[src/rtl/seq_64_bit_subtractor_pkg.sv]
// Shared types and sizing for the sequential borrow-chain subtractor.
package sub_pkg;

  typedef enum logic [1:0] {
    IDLE,
    CALC,
    DONE
  } state_t;

  localparam int unsigned W_DEFAULT     = 64;
  localparam int unsigned CHUNK_DEFAULT = 16;

  // A single-slice configuration still needs a 1-bit counter.
  function automatic int unsigned idx_width(input int unsigned n);
    return (n <= 1) ? 1 : $clog2(n);
  endfunction

  localparam int unsigned NUM_CHUNKS = W_DEFAULT / CHUNK_DEFAULT;
  localparam int unsigned IDX_W      = idx_width(NUM_CHUNKS);

endpackage

[src/rtl/seq_64_bit_subtractor_borrow_slice.sv]
// One CHUNK-bit slice of the borrow chain: {bout, d} = x - y - bin.
module borrow_slice_subtractor #(
  parameter int unsigned CHUNK = 16
) (
  input  logic [CHUNK-1:0] x,
  input  logic [CHUNK-1:0] y,
  input  logic             bin,
  output logic [CHUNK-1:0] d,
  output logic             bout
);

  logic [CHUNK:0] r;

  // The extra top bit becomes 1 exactly when the slice result goes negative.
  always_comb r = {1'b0, x} - {1'b0, y} - {{CHUNK{1'b0}}, bin};

  assign d    = r[CHUNK-1:0];
  assign bout = r[CHUNK];

endmodule

[src/rtl/seq_64_bit_subtractor.sv]
// Multi-cycle W-bit subtractor walking a borrow chain one CHUNK slice per clock.
module seq_64_bit_subtractor
  import sub_pkg::*;
#(
  parameter int unsigned W     = 64,
  parameter int unsigned CHUNK = 16
) (
  input  logic         clk,
  input  logic         rst,
  input  logic         start,
  input  logic [W-1:0] a,
  input  logic [W-1:0] b,
  output logic         busy,
  output logic         done,
  output logic [W-1:0] diff,
  output logic         borrow,
  output logic         ovf
);

  localparam int unsigned NCHUNK = W / CHUNK;
  localparam int unsigned IW     = idx_width(NCHUNK);

  state_t          state_q, state_d;
  logic [W-1:0]    a_q, a_d;
  logic [W-1:0]    b_q, b_d;
  logic [W-1:0]    work_q, work_d;
  logic [IW-1:0]   idx_q, idx_d;
  logic            bw_q, bw_d;
  logic [W-1:0]    diff_q, diff_d;
  logic            borrow_q, borrow_d;
  logic            ovf_q, ovf_d;

  logic [CHUNK-1:0] x_sl, y_sl, d_sl;
  logic             bout_sl;
  logic [W-1:0]     a_sh, b_sh, work_next, slice_mask;
  int unsigned      sh;
  logic             last;

  // Slice selection by shifting keeps the mux valid for CHUNK == W as well.
  always_comb begin
    sh         = int'(idx_q) * CHUNK;
    a_sh       = a_q >> sh;
    b_sh       = b_q >> sh;
    x_sl       = a_sh[CHUNK-1:0];
    y_sl       = b_sh[CHUNK-1:0];
    slice_mask = W'({CHUNK{1'b1}}) << sh;
    work_next  = (work_q & ~slice_mask) | (W'(d_sl) << sh);
    last       = (idx_q == IW'(NCHUNK - 1));
  end

  borrow_slice_subtractor #(
    .CHUNK(CHUNK)
  ) u_slice (
    .x   (x_sl),
    .y   (y_sl),
    .bin (bw_q),
    .d   (d_sl),
    .bout(bout_sl)
  );

  always_ff @(posedge clk) begin
    if (rst) begin
      state_q  <= IDLE;
      a_q      <= '0;
      b_q      <= '0;
      work_q   <= '0;
      idx_q    <= '0;
      bw_q     <= 1'b0;
      diff_q   <= '0;
      borrow_q <= 1'b0;
      ovf_q    <= 1'b0;
    end else begin
      state_q  <= state_d;
      a_q      <= a_d;
      b_q      <= b_d;
      work_q   <= work_d;
      idx_q    <= idx_d;
      bw_q     <= bw_d;
      diff_q   <= diff_d;
      borrow_q <= borrow_d;
      ovf_q    <= ovf_d;
    end
  end

  always_comb begin
    state_d  = state_q;
    a_d      = a_q;
    b_d      = b_q;
    work_d   = work_q;
    idx_d    = idx_q;
    bw_d     = bw_q;
    diff_d   = diff_q;
    borrow_d = borrow_q;
    ovf_d    = ovf_q;
    case (state_q)
      IDLE, DONE: begin
        if (start) begin
          a_d     = a;
          b_d     = b;
          work_d  = '0;
          idx_d   = '0;
          bw_d    = 1'b0;
          state_d = CALC;
        end else begin
          state_d = IDLE;
        end
      end
      CALC: begin
        work_d = work_next;
        bw_d   = bout_sl;
        idx_d  = idx_q + 1'b1;
        if (last) begin
          diff_d   = work_next;
          borrow_d = bout_sl;
          ovf_d    = (a_q[W-1] != b_q[W-1]) && (work_next[W-1] != a_q[W-1]);
          idx_d    = '0;
          state_d  = DONE;
        end
      end
      default: state_d = IDLE;
    endcase
  end

  assign busy   = (state_q == CALC);
  assign done   = (state_q == DONE);
  assign diff   = diff_q;
  assign borrow = borrow_q;
  assign ovf    = ovf_q;

endmodule

[config.mk]
export PLATFORM = asap7
export DESIGN_NAME = seq_64_bit_subtractor
export DESIGN_NICKNAME = d
export VERILOG_FILES = /design/src/rtl/seq_64_bit_subtractor_pkg.sv /design/src/rtl/seq_64_bit_subtractor_borrow_slice.sv /design/src/rtl/seq_64_bit_subtractor.sv
export SDC_FILE = /design/constraint.sdc
export NUM_CORES = 1
export LEC_CHECK = 0
export ABC_AREA = 1
export BUFFER_PORTS_ARGS = -buffer_cell BUFx2_ASAP7_75t_R
export CAP_MARGIN = 10
export CORE_AREA = 1 1 25.6 18.5
export CORNER = TC
export CTS_CLUSTER_SIZE = 12
export DETAILED_ROUTE_END_ITERATION = 10
export DIE_AREA = 0 0 26.6 19.5
export HOLD_SLACK_MARGIN = 15.0
export PLACE_DENSITY = 0.77
export SLEW_MARGIN = 20
export SYNTH_ARGS = -nofsm -noshare
export SYNTH_HDL_FRONTEND = slang
export SYNTH_SLANG_ARGS = --single-unit
[constraint.sdc]
# times in ps, capacitances in fF
create_clock -name clk -period 556 [get_ports clk]
set_input_delay 111.2 -clock clk [delete_from_list [all_inputs] [get_ports clk]]
set_output_delay 111.2 -clock clk [all_outputs]
set_load 0.5 [all_outputs]
==> results of run 1 <==
-- kinds of logic (layout without fill, tap and decap cells) --
group | count (synthesis) | in the layout | synth area share, %
AO/OA/AOI/OAI | 460 | 460 | 28.0
XOR/XNOR | 36 | 36 | 3.07
adder cells (fa/ha/maj) | 2 | 2 | 0.216
buffers and inverters | 242 | 403 | 8.09
flip-flops | 248 | 248 | 38.3
AND/OR/NAND/NOR | 469 | 469 | 22.3
-- worst reg2reg max path, stage by stage (launching register included) --
cell and delay (ps):
DFFHQNx2_ASAP7_75t_R 67, BUFx3_ASAP7_75t_R 26, NOR2x2_ASAP7_75t_R 10, INVx1_ASAP7_75t_R 34, OA22x2_ASAP7_75t_R 31, OA21x2_ASAP7_75t_R 21, OA21x2_ASAP7_75t_R 23, FAx1_ASAP7_75t_R 17
INVx1_ASAP7_75t_R 20, FAx1_ASAP7_75t_R 32, AOI21x1_ASAP7_75t_R 27, INVx1_ASAP7_75t_R 19, AO21x2_ASAP7_75t_R 37, AOI21x1_ASAP7_75t_R 23, INVx2_ASAP7_75t_R 16, AO21x1_ASAP7_75t_R 25
XOR2x2_ASAP7_75t_R 35, NOR2x1_ASAP7_75t_R 20, OAI21x1_ASAP7_75t_R 14, AOI21x1_ASAP7_75t_R 15
-- per-layer routing --
| layer | wire length [um] | up-vias | global-route usage (%) |
|---|---|---|---|
| M1 | - | 5131 | - |
| M2 | 1800 | 7251 | 24.6 |
| M3 | 1930 | 737 | 18.3 |
| M4 | 426 | 174 | 3.11 |
| M5 | 156 | 2 | 2.10 |
| M6 | 0 | 0 | 0 |
| M7 | 0 | - | 0 |
-- where the power goes --
part           internal [mW]  switching [mW]  total (mW)
combinational          0.183           0.279       0.462
clock                  0.296           0.207       0.503
sequential             0.575          0.0239       0.599
-- registers in the layout (all words and copies together), names as in the netlist --
name	flops
bw_q	1
ovf	1
borrow	1
b_q	64
work_q	49
a_q	64
diff	64
idx_q	2
state_q	2
-- stage by stage --
step                      instances  setup TNS [ps]  worst slack (ps)
after floorplan                1457               0             0.975
after global placement         1705               0              22.5
after detailed placement       1707               0              18.5
after CTS                      1743               0              14.0
after global routing           1746           -1.54            -0.807
final                          1746               0              22.6
-- path summary, 6_finish.rpt --
path              slack [ps]                      end  cells past startpoint                  start
setup / recovery          23  work_q[10]$_SDFFE_PP0P_                     19  idx_q[0]$_SDFFE_PP0P_
hold / removal            41     a_q[38]$_SDFFE_PP0P_                      2                  a[38]
setup reg to reg          23  work_q[10]$_SDFFE_PP0P_                     19  idx_q[0]$_SDFFE_PP0P_
hold reg to reg           52    diff[13]$_SDFFE_PP0P_                      1  diff[13]$_SDFFE_PP0P_
-- layout make-up --
class | instances | share of cell area, %
Sequential cell | 248 | 34.4
Clock inverter | 2 | 0.215
Tap cell | 128 | 1.78
Clock buffer | 34 | 3.80
Inverter | 138 | 2.95
Multi-Input combinational cell | 967 | 48.2
Timing Repair Buffer | 229 | 8.67
-- placed cells by master (no fill, tap or decap), types with 26 or more instances in the layout --
cell type,n
DFFHQNx1_ASAP7_75t_R,246
NOR2x1_ASAP7_75t_R,212
BUFx2_ASAP7_75t_R,208
NAND2x1_ASAP7_75t_R,170
INVx1_ASAP7_75t_R,131
OA211x2_ASAP7_75t_R,113
OAI21x1_ASAP7_75t_R,111
AOI21x1_ASAP7_75t_R,59
AO21x1_ASAP7_75t_R,55
OA21x2_ASAP7_75t_R,44
AND2x2_ASAP7_75t_R,38
AO22x1_ASAP7_75t_R,32
OR3x1_ASAP7_75t_R,26
-- repair_timing --
action | in CTS | in global routing
hold buffers | 0 | 0
resized for setup | 0 | 1
setup buffers | 0 | 2
endpoints found under the setup margin | 0 | 13
==> Implementation_results.wiki, run 1 <==
{| class="wikitable"
! Metric !! Value
|-
| Outcome || completed
|-
| Most used standard cells in the synthesized netlist || DFFHQNx1_ASAP7_75t_R, NOR2x1_ASAP7_75t_R, NAND2x1_ASAP7_75t_R
|-
| Syn-to-layout area delta || 11.3%
|-
| Crit-path max cell delay || 67 ps
|-
| Die height || between 15 and 20 um
|-
| Transition time of the tightest slew-check pin || 218 ps
|-
| DIE AREA || 519 um2
|-
| Worst setup path class || flop to flop
|-
| Standby leakage power || ~180 nW
|-
| Via Count || 13,295
|-
| Worst path required time || between 600 and 700 ps
|-
| Final standard cell utilization of the core || 49.5%
|-
| Final hold slack || 41.5 ps
|-
| Slew Viols, Final || 0
|-
| Cells along the critical path || BUFx3 > NOR2x2 > INVx1 > OA22x2 > OA21x2 > OA21x2 > FAx1 > INVx1 > FAx1 > AOI21x1 > INVx1 > AO21x2 > AOI21x1 > INVx2 > AO21x1 > XOR2x2 > NOR2x1 > OAI21x1 > AOI21x1
|-
| Layout filler cell count || about 2,100
|-
| Yosys cell types || 35
|-
| Number of global-route vias before repair || 12,293
|-
| Hold WC Path Type || input pin to flop
|-
| Slowest-stage cell, CP || DFFHQNx2_ASAP7_75t_R
|-
| Max-slew headroom at the worst pin || between 30% and 40%
|-
| Worst Setup End Kind || flop
|-
| Port buffer count || slightly below 200
|-
| Sequential cell area fraction in the yosys report || 38.3%
|-
| Routed Wire Length || about 4.3 mm
|-
| Library cell occupying the most area in the post-synthesis netlist || DFFHQNx1_ASAP7_75t_R
|-
| Global placer's final weighted congestion || 0.572
|-
| Post-layout nets || 1,741
|-
| Cells taking the most area after synthesis || DFFHQNx1_ASAP7_75t_R, NOR2x1_ASAP7_75t_R, NAND2x1_ASAP7_75t_R
|-
| Initial core utilization || 44.5%
|-
| Count of yosys warnings during synthesis || 1
|-
| Number of placed I/O pins || 199
|-
| Post-route design area || 210 um2
|-
| Wire length of the first global-routing pass || between 6 and 7 mm
|-
| Share of the clock period used by the worst path || 95.9%
|-
| Clock tree sinks || 248
|-
| Number of nets in the synthesized netlist || approximately 1,600
|-
| HPWL reported at the end of detailed placement || approximately 3.1 mm
|-
| Remaining antenna violation count || 0
|-
| Worst endpoint data arrival time || 604 ps
|-
| Count of TritonRoute iterations in the first routing pass || 4
|-
| Post-synthesis average cell area || 0.130 um2
|-
| Commonest register cell after synthesis || DFFHQNx1_ASAP7_75t_R
|-
| Total core area || 425 um2
|-
| Htree depth || 1
|-
| Total global-route track usage || 9.83%
|-
| Largest delay share family, worst path || compound AO/OA/AOI/OAI gates
|-
| Layout cell share with drive strength beyond 1 || 32.1%
|-
| Power, Total || 1.56 mW
|-
| Remaining Overflow, GRT || 0
|-
| Maximum fanout along the worst path || 7
|-
| CTS tree || done
|-
| Yosys top cell area share || 38.3%
|-
| Initial detailed-routing violation count || approximately 280
|-
| Max Root-Sink Buffers || 3
|-
| Reg area || 72.3 um2
|-
| Number of standard cells after synthesis || about 1,500
|-
| Clock skew || 10.5 ps
|-
| Wire length per cell || 2.47 um
|-
| Type of element launching the critical path || flop
|-
| Count of max-cap constraint violations || 0
|-
| Power density over cell area || about 7400 nW/um2
|-
| Fraction of registers with async set/reset || 0%
|-
| Clk pin slew, worst setup/hold paths || about 13 ps
|-
| Ant. Diodes || 0
|-
| Synthesized cell area || approximately 190 um2
|-
| Critical path buffers and inverters || 5
|-
| Final count of hold timing violations || 0
|-
| Min Tclk post-route || 533 ps
|-
| Count of state elements after synthesis || between 200 and 250
|-
| Combined area of the multi-input logic cells || slightly above 100 um2
|-
| Maximum frequency from static timing analysis || 1870 MHz
|-
| Largest net degree at the start of global routing || approximately 160
|-
| Setup-violating endpoint count in the final report || 0
|-
| Number of buffers inserted during clock tree synthesis || 24
|-
| Latest clock arrival within the worst-skew pair || 95 ps
|-
| Residual DRC count || 0
|-
| Cell at the root of the clock tree || BUFx8_ASAP7_75t_R
|-
| Die Wd || roughly 27 um
|-
| Largest voltage drop on the vdd net || a little over 3 mV
|-
| Routed via count divided by cell count || 7.61
|-
| FP Rows || 64
|-
| Cell area after placement || between 200 and 250 um2
|-
| Count leader, synth || DFFHQNx1_ASAP7_75t_R
|}
Note: power is estimated with default switching activity, not from simulation.
==> run 2: changes to the inputs <==
Settings changed: ABC_AREA 1 to default, CORE_AREA 1 1 25.6 18.5 to 1 1 25.7 18.6, DIE_AREA 0 0 26.6 19.5 to 0 0 26.7 19.6, GPL_ROUTABILITY_DRIVEN from default to 1.
==> run 2 against run 1 <==
  * Die area rose by 0.89%
  * Cell area increased by 0.76%
  * Cell count down 6.9%
  * Largest power group unchanged
  * Critical path type unchanged
  * Non-clock buffer count down 4
  * Routed wire length is 4.4% higher
  * Register-to-register slack gained 8 ps
  * Clock skew grew 2.7 ps
  * Via count increased by 1.9%
  * Synthesized area rose by 0.83%
  * Combinational power shrank 9.3%
  * Setup slack better by 8.3 ps
  * Clock-buffer cell count is 1 higher
==> Implementation_results.wiki, run 2 <==
{| class="wikitable"
! Metric !! Value
|-
| Total global-route track usage || 10.1%
|-
| Fraction of registers with async set/reset || 0%
|-
| Setup repair after global routing missed its margin || no
|-
| DIE AREA || 523 um2
|-
| Worst setup path class || flop to flop
|-
| Largest voltage drop on the vdd net || 3.30 mV
|-
| CTS-repair resized insts || 0
|-
| Initial detailed-routing violation count || 504
|-
| Clk pin slew, worst setup/hold paths || about 14 ps
|-
| Via Count || 13,541
|-
| Hold WC Path Type || input pin to flop
|-
| Yosys top cell area share || 37.8%
|-
| Max Root-Sink Buffers || 3
|-
| Worst endpoint data arrival time || 599 ps
|-
| Standby leakage power || 184 nW
|-
| Post-CTS setup buffer count || 0
|-
| Maximum fanout along the worst path || 31
|-
| Yosys cell types || 45
|-
| Sequential cell area fraction in the yosys report || 37.8%
|-
| Largest net degree at the start of global routing || between 100 and 150
|-
| Htree depth || 1
|-
| Slowest-stage cell, CP || DFFHQNx3_ASAP7_75t_R
|-
| Number of placed I/O pins || approximately 200
|-
| Count of TritonRoute iterations in the first routing pass || 4
|-
| Power, Total || 1.54 mW
|-
| Count leader, synth || DFFHQNx1_ASAP7_75t_R
|-
| Synthesized cell area || 190 um2
|-
| Global placer's final weighted congestion || 0.624
|-
| Remaining Overflow, GRT || 0
|-
| Syn-to-layout area delta || 11.2%
|-
| Cells taking the most area after synthesis || DFFHQNx1_ASAP7_75t_R, OA211x2_ASAP7_75t_R, NAND2x1_ASAP7_75t_R
|-
| Type of element launching the critical path || flop
|-
| Max-slew headroom at the worst pin || roughly 50%
|-
| Cell area after placement || ~200 um2
|-
| Destination of the worst hold path || b_q[41]$_SDFFE_PP0P_
|-
| Clock skew || 13.3 ps
|-
| Worst Min Path Start || b[41]
|-
| Worst path required time || ~630 ps
|-
| R2r startpoint || idx_q[0]$_SDFFE_PP0P_
|-
| Layout filler cell count || roughly 2,000
|-
| Layout cell share with drive strength beyond 1 || 46.2%
|-
| Slack of the worst reg-to-reg path || 31 ps
|-
| Total core area || 426 um2
|-
| Number of nets in the synthesized netlist || 1,484
|-
| Routed via count divided by cell count || 8.33
|-
| Critical path buffers and inverters || 2
|-
| FP Rows || 64
|-
| Library cell occupying the most area in the post-synthesis netlist || DFFHQNx1_ASAP7_75t_R
|-
| Final count of hold timing violations || 0
|-
| Initial core utilization || 44.8%
|-
| Cell at the root of the clock tree || BUFx8_ASAP7_75t_R
|-
| Commonest non-fill, non-tap cell in the layout || DFFHQNx1_ASAP7_75t_R
|-
| Min Tclk post-route || 525 ps
|-
| Largest delay share family, worst path || compound AO/OA/AOI/OAI gates
|-
| Ant. Diodes || 0
|-
| Outcome || completed
|-
| Count of yosys warnings during synthesis || 1
|-
| Sum of negative setup slack || 0 ps
|-
| Cells along the critical path || BUFx3 > NAND2x1 > OA211x2 > AO21x1 > FAx1 > INVx1 > FAx1 > MAJx2 > OA21x2 > AOI211x1 > OR3x1 > AO21x2 > AOI211x1 > OA31x2
|-
| Clock tree sinks || 247
|-
| Latest clock arrival within the worst-skew pair || 97 ps
|-
| CTS tree || done
|-
| Hold Path Stages || 2
|-
| Post-layout nets || 1,621
|-
| Worst Setup End Kind || flop
|-
| Count of state elements after synthesis || 247
|-
| Transition time of the tightest slew-check pin || ~160 ps
|-
| Die Wd || 26.7 um
|-
| Wire length per cell || 2.77 um
|-
| Port buffer count || just under 200
|-
| Maximum frequency from static timing analysis || between 1500 and 2000 MHz
|-
| Wire length of the first global-routing pass || 6.73 mm
|-
| Hold_buf cts || 0
|-
| Commonest non-fill, non-tap cells in the layout || DFFHQNx1_ASAP7_75t_R, BUFx2_ASAP7_75t_R, NAND2x1_ASAP7_75t_R, OA211x2_ASAP7_75t_R, INVx1_ASAP7_75t_R
|-
| Reg-to-Reg End || ovf$_SDFFE_PP0P_
|-
| Reg2reg path depth || 14
|-
| Setup-violating endpoint count in the final report || 0
|-
| Residual DRC count || 0
|-
| Post-synthesis average cell area || 0.141 um2
|-
| Number of global-route vias before repair || 12,005
|-
| Power density over cell area || 7280 nW/um2
|-
| Number of standard cells after synthesis || 1,351
|-
| Crit-path max cell delay || 71 ps
|-
| Number of buffers inserted during clock tree synthesis || 24
|-
| Slew Viols, Final || 0
|-
| Share of the clock period used by the worst path || 94.4%
|-
| Die height || about 20 um
|-
| Count of max-cap constraint violations || 0
|-
| HPWL reported at the end of detailed placement || 3.39 mm
|-
| Routed Wire Length || between 4 and 5 mm
|-
| Post-route design area || 212 um2
|-
| Commonest register cell after synthesis || DFFHQNx1_ASAP7_75t_R
|-
| Most used standard cells in the synthesized netlist || DFFHQNx1_ASAP7_75t_R, NAND2x1_ASAP7_75t_R, OA211x2_ASAP7_75t_R
|-
| Remaining antenna violation count || 0
|}
-- run 2: changes by cell type after synthesis, moves of 48 or more --
| cell | change |
|---|---|
| NOR2x1_ASAP7_75t_R | -187 |
| OAI21x1_ASAP7_75t_R | -70 |
| AO211x2_ASAP7_75t_R | +62 |
| OA211x2_ASAP7_75t_R | +57 |
| AOI21x1_ASAP7_75t_R | -48 |
| AND2x2_ASAP7_75t_R | +61 |
-- run 2: kinds of logic (layout without fill, tap and decap cells) --
kind of cell / count (synthesis) / in the layout / synth area share [%]
buffers and inverters: 221 / 367 / 7.23
adder cells (fa/ha/maj): 3 / 3 / 0.283
XOR/XNOR: 25 / 25 / 2.11
AND/OR/NAND/NOR: 386 / 386 / 18.5
flip-flops: 247 / 247 / 37.8
AO/OA/AOI/OAI: 469 / 469 / 34.1
-- run 2: worst register-to-register path: cells and delay by family, from the launching register on --
kind            cells  stage delay, ps
compound gates      7             205
fa+ha+maj           3             102
flops               1              71
buf+inv             2              69
simple gates        2              63
-- run 2: where the power goes --
group / switching [mW] / internal (mW)
Combinational: 0.220 / 0.199
Sequential: 0.0285 / 0.572
Clock: 0.202 / 0.321
-- run 2: cell type report --
cell class | instances | area [um2] | area share [%]
Sequential cell | 247 | 72.1 | 34.0
Inverter | 107 | 4.78 | 2.26
Multi-Input combinational cell | 883 | 105 | 49.4
Clock buffer | 35 | 8.68 | 4.10
Tap cell | 128 | 3.73 | 1.76
Timing Repair Buffer | 225 | 17.9 | 8.45
-- run 2: per-layer routing --
layer / routed length (um) / part of all wire, % / global-route usage, % / vias up
M7: 0 / 0 / 0 / -
M6: 0 / 0 / 0 / 0
M5: 140 / 3.1 / 1.90 / 0
M4: 606 / 13 / 3.79 / 161
M3: 1840 / 41 / 17.0 / 960
M2: 1900 / 42 / 27.2 / 7324
M1: - / - / - / 5096
-- run 2: metrics by stage --
stage          cells  worst slack (ps)  hold WS [ps]  util (%)
6_report        1625              30.9          46.0      49.8
3_5_place_dp    1589              33.4          51.9      47.6
3_3_place_gp    1589              39.7          51.8      47.6
2_1_floorplan   1351             0.814          50.1         -
5_1_grt         1625              12.0          44.4      49.8
4_1_cts         1624              32.1          45.0      49.7
-- run 2: worst max path at each step --
stage	from	end	slack, ps	depth (start not counted)
2_1_floorplan	idx_q[0]$_SDFFE_PP0P_	ovf$_SDFFE_PP0P_	0.8	18
3_3_place_gp	idx_q[0]$_SDFFE_PP0P_	ovf$_SDFFE_PP0P_	40	14
3_5_place_dp	idx_q[0]$_SDFFE_PP0P_	ovf$_SDFFE_PP0P_	33	14
4_1_cts	idx_q[0]$_SDFFE_PP0P_	ovf$_SDFFE_PP0P_	32	14
5_1_grt	idx_q[0]$_SDFFE_PP0P_	ovf$_SDFFE_PP0P_	12	14
6_report	idx_q[0]$_SDFFE_PP0P_	ovf$_SDFFE_PP0P_	31	14
==> run 3: changes to the inputs <==
--- a/config.mk
+++ b/config.mk
@@ -8,12 +8,14 @@
 export BUFFER_PORTS_ARGS = -buffer_cell BUFx2_ASAP7_75t_R
 export CAP_MARGIN = 10
-export CORE_AREA = 1 1 25.7 18.6
+export CELL_PAD_IN_SITES_DETAIL_PLACEMENT = 2
+export CELL_PAD_IN_SITES_GLOBAL_PLACEMENT = 2
+export CORE_AREA = 1 1 29 20.9
 export CORNER = TC
 export CTS_CLUSTER_SIZE = 12
 export DETAILED_ROUTE_END_ITERATION = 10
-export DIE_AREA = 0 0 26.7 19.6
+export DIE_AREA = 0 0 30 21.9
 export GPL_ROUTABILITY_DRIVEN = 1
 export HOLD_SLACK_MARGIN = 15.0
-export PLACE_DENSITY = 0.77
+export PLACE_DENSITY = 0.86
 export SLEW_MARGIN = 20
 export SYNTH_ARGS = -nofsm -noshare
==> constraint.sdc (replaced) <==
# times in ps, capacitances in fF
create_clock -name clk -period 556 [get_ports clk]
set_input_delay 111.2 -clock clk [delete_from_list [all_inputs] [get_ports clk]]
set_output_delay 111.2 -clock clk [all_outputs]
set_load 2 [all_outputs]
==> run 3 against run 2 <==
  * Core utilization fell by 11 points
  * Cell area is 0.66% higher
  * Sequential power hardly changed
  * Clock skew down 2.4 ps
  * Via count grew 0.40%
  * Setup slack worse by 7.8 ps
  * Die area is 26% higher
  * Register-to-register slack got worse by 8 ps
  * Global-route usage shrank 0.66 points
  * Clock power is essentially flat
  * Critical path type unchanged
==> Implementation_results.wiki, run 3 (same netlist as run 2, synthesis figures left out) <==
{| class="wikitable"
! Metric !! Value
|-
| Outcome || completed
|-
| Max-slew headroom at the worst pin || 41.7%
|-
| Worst setup path class || flop to flop
|-
| FP Rows || 73
|-
| Wire length of the first global-routing pass || 7.79 mm
|-
| Crit-path max cell delay || approximately 80 ps
|-
| Post-CTS setup buffer count || 0
|-
| Slew Viols, Final || 0
|-
| Commonest non-fill, non-tap cells in the layout || DFFHQNx1_ASAP7_75t_R, BUFx2_ASAP7_75t_R, NAND2x1_ASAP7_75t_R, OA211x2_ASAP7_75t_R, INVx1_ASAP7_75t_R
|-
| Clk pin slew, worst setup/hold paths || between 10 and 15 ps
|-
| Die Wd || 30 um
|-
| Routed via count divided by cell count || ~8
|-
| Count of max-cap constraint violations || 0
|-
| Worst Setup End Kind || flop
|-
| Max Root-Sink Buffers || 3
|-
| Routed length on M2 || 2.37 mm
|-
| Largest net degree at the start of global routing || 88
|-
| Slowest-stage cell, CP || DFFHQNx3_ASAP7_75t_R
|-
| Critical path buffers and inverters || 2
|-
| Remaining antenna violation count || 0
|-
| Final count of hold timing violations || 0
|-
| Latest clock arrival within the worst-skew pair || 95 ps
|-
| Cell count after placement || 1,646
|-
| Worst path required time || 630 ps
|-
| Post-layout nets || around 1,600
|-
| Post-layout instance count excluding filler cells || 1,681
|-
| Share of the clock period used by the worst path || 95.8%
|-
| Number of placed I/O pins || 199
|-
| Number of buffers inserted during clock tree synthesis || 24
|-
| Cells along the critical path || INVx3 > BUFx3 > AOI211x1 > OA211x2 > OA211x2 > OR3x1 > AO21x1 > AO21x1 > OR3x2 > AOI211x1 > OA31x2
|-
| Wire length on M3 || 2.28 mm
|-
| Clock skew || 10.9 ps
|-
| Transition time of the tightest slew-check pin || between 150 and 200 ps
|-
| Reg-to-Reg End || ovf$_SDFFE_PP0P_
|-
| Hold WC Path Type || input pin to flop
|-
| Ant. Diodes || 0
|-
| Largest delay share family, worst path || compound AO/OA/AOI/OAI gates
|-
| CTS-repair resized insts || 0
|-
| Maximum frequency from static timing analysis || 1880 MHz
|-
| Initial core utilization || 34.5%
|-
| Slack of the worst reg-to-reg path || roughly 23 ps
|-
| Worst Min Path Start || rst
|-
| Clock tree sinks || 247
|-
| Routed Wire Length || 5.27 mm
|-
| Power density over cell area || 7300 nW/um2
|-
| Syn-to-layout area delta || 12.0%
|-
| Hold_buf cts || 0
|-
| HPWL reported at the end of detailed placement || 3.98 mm
|-
| Sum of negative setup slack || 0 ps
|-
| Largest voltage drop on the vdd net || 2.87 mV
|-
| Hold Path Stages || 2
|-
| Layout cell share with drive strength beyond 1 || 46.3%
|-
| Initial detailed-routing violation count || between 300 and 400
|-
| Total global-route track usage || 9.47%
|-
| Destination of the worst hold path || work_q[18]$_SDFFE_PP0P_
|-
| Setup repair after global routing missed its margin || no
|-
| Htree depth || 1
|-
| Maximum fanout along the worst path || 19
|-
| Remaining Overflow, GRT || 0
|-
| Via Count || 13,595
|-
| Count of TritonRoute iterations in the first routing pass || 4
|-
| R2r startpoint || idx_q[0]$_SDFFE_PP0P_
|-
| CTS tree || done
|-
| Number of global-route vias before repair || 12,960
|-
| Global placer's final weighted congestion || about 0.6
|-
| Cell at the root of the clock tree || BUFx8_ASAP7_75t_R
|-
| Reg2reg path depth || 11
|-
| Commonest non-fill, non-tap cell in the layout || DFFHQNx1_ASAP7_75t_R
|-
| Total core area || 551 um2
|-
| Wire length per cell || 3.14 um
|-
| Port buffer count || 198
|-
| Final hold slack || 41.1 ps
|-
| Worst endpoint data arrival time || 607 ps
|-
| Die height || 21.9 um
|-
| M4 routed wirelength || between 400 and 500 um
|-
| Residual DRC count || 0
|-
| Standby leakage power || 184 nW
|-
| Type of element launching the critical path || flop
|-
| Setup-violating endpoint count in the final report || 0
|-
| Min Tclk post-route || around 530 ps
|-
| DIE AREA || approximately 660 um2
|}
## run 3: cell count changes in the layout (fill, tap and decap cells not counted)
cell and change:
BUFx24_ASAP7_75t_R -2, BUFx10_ASAP7_75t_R +2, BUFx3_ASAP7_75t_R -2, BUFx6f_ASAP7_75t_R +3
## run 3: area by class of cell
| cell class | count | area, um2 |
|---|---|---|
| clock buffers | 35 | 8.68 |
| fillers | 3099 | 338 |
| inverters | 107 | 4.78 |
| multi-input cells | 883 | 105 |
| flip-flops and latches | 247 | 72.1 |
| well taps | 183 | 5.34 |
| repair buffers | 226 | 17.7 |
## run 3: report_power, final
group          total [mW]  switching (mW)  internal, mW
sequential          0.601          0.0290         0.572
clock               0.526           0.205         0.321
combinational       0.428           0.229         0.199
total                1.56           0.464          1.09
## run 3: routing by layer
layer  track usage (%)  part of all wire [%]
M5                1.65                   2.8
M7                   0                     0
M2                24.5                    45
M3                17.3                    43
M4                2.95                   8.8
M6                   0                     0
## run 3: stage by stage
step	util, %	instance area (um2)	setup WS, ps	power [mW]
2_1_floorplan	-	191	0.814	0.968
3_3_place_gp	37.1	205	40.0	1.03
3_5_place_dp	37.1	205	32.5	1.04
4_1_cts	38.7	213	27.8	1.56
5_1_grt	38.7	213	4.07	1.60
6_report	38.7	213	23.2	1.56
## run 3: worst max-delay path by stage
stage / start / to / slack [ps] / cells past startpoint
5_1_grt: idx_q[0]$_SDFFE_PP0P_ / ovf$_SDFFE_PP0P_ / 4 / 13
2_1_floorplan: idx_q[0]$_SDFFE_PP0P_ / ovf$_SDFFE_PP0P_ / 0.8 / 18
4_1_cts: idx_q[0]$_SDFFE_PP0P_ / ovf$_SDFFE_PP0P_ / 28 / 14
3_5_place_dp: idx_q[0]$_SDFFE_PP0P_ / ovf$_SDFFE_PP0P_ / 33 / 14
3_3_place_gp: idx_q[0]$_SDFFE_PP0P_ / ovf$_SDFFE_PP0P_ / 40 / 14
6_report: idx_q[0]$_SDFFE_PP0P_ / ovf$_SDFFE_PP0P_ / 23 / 11
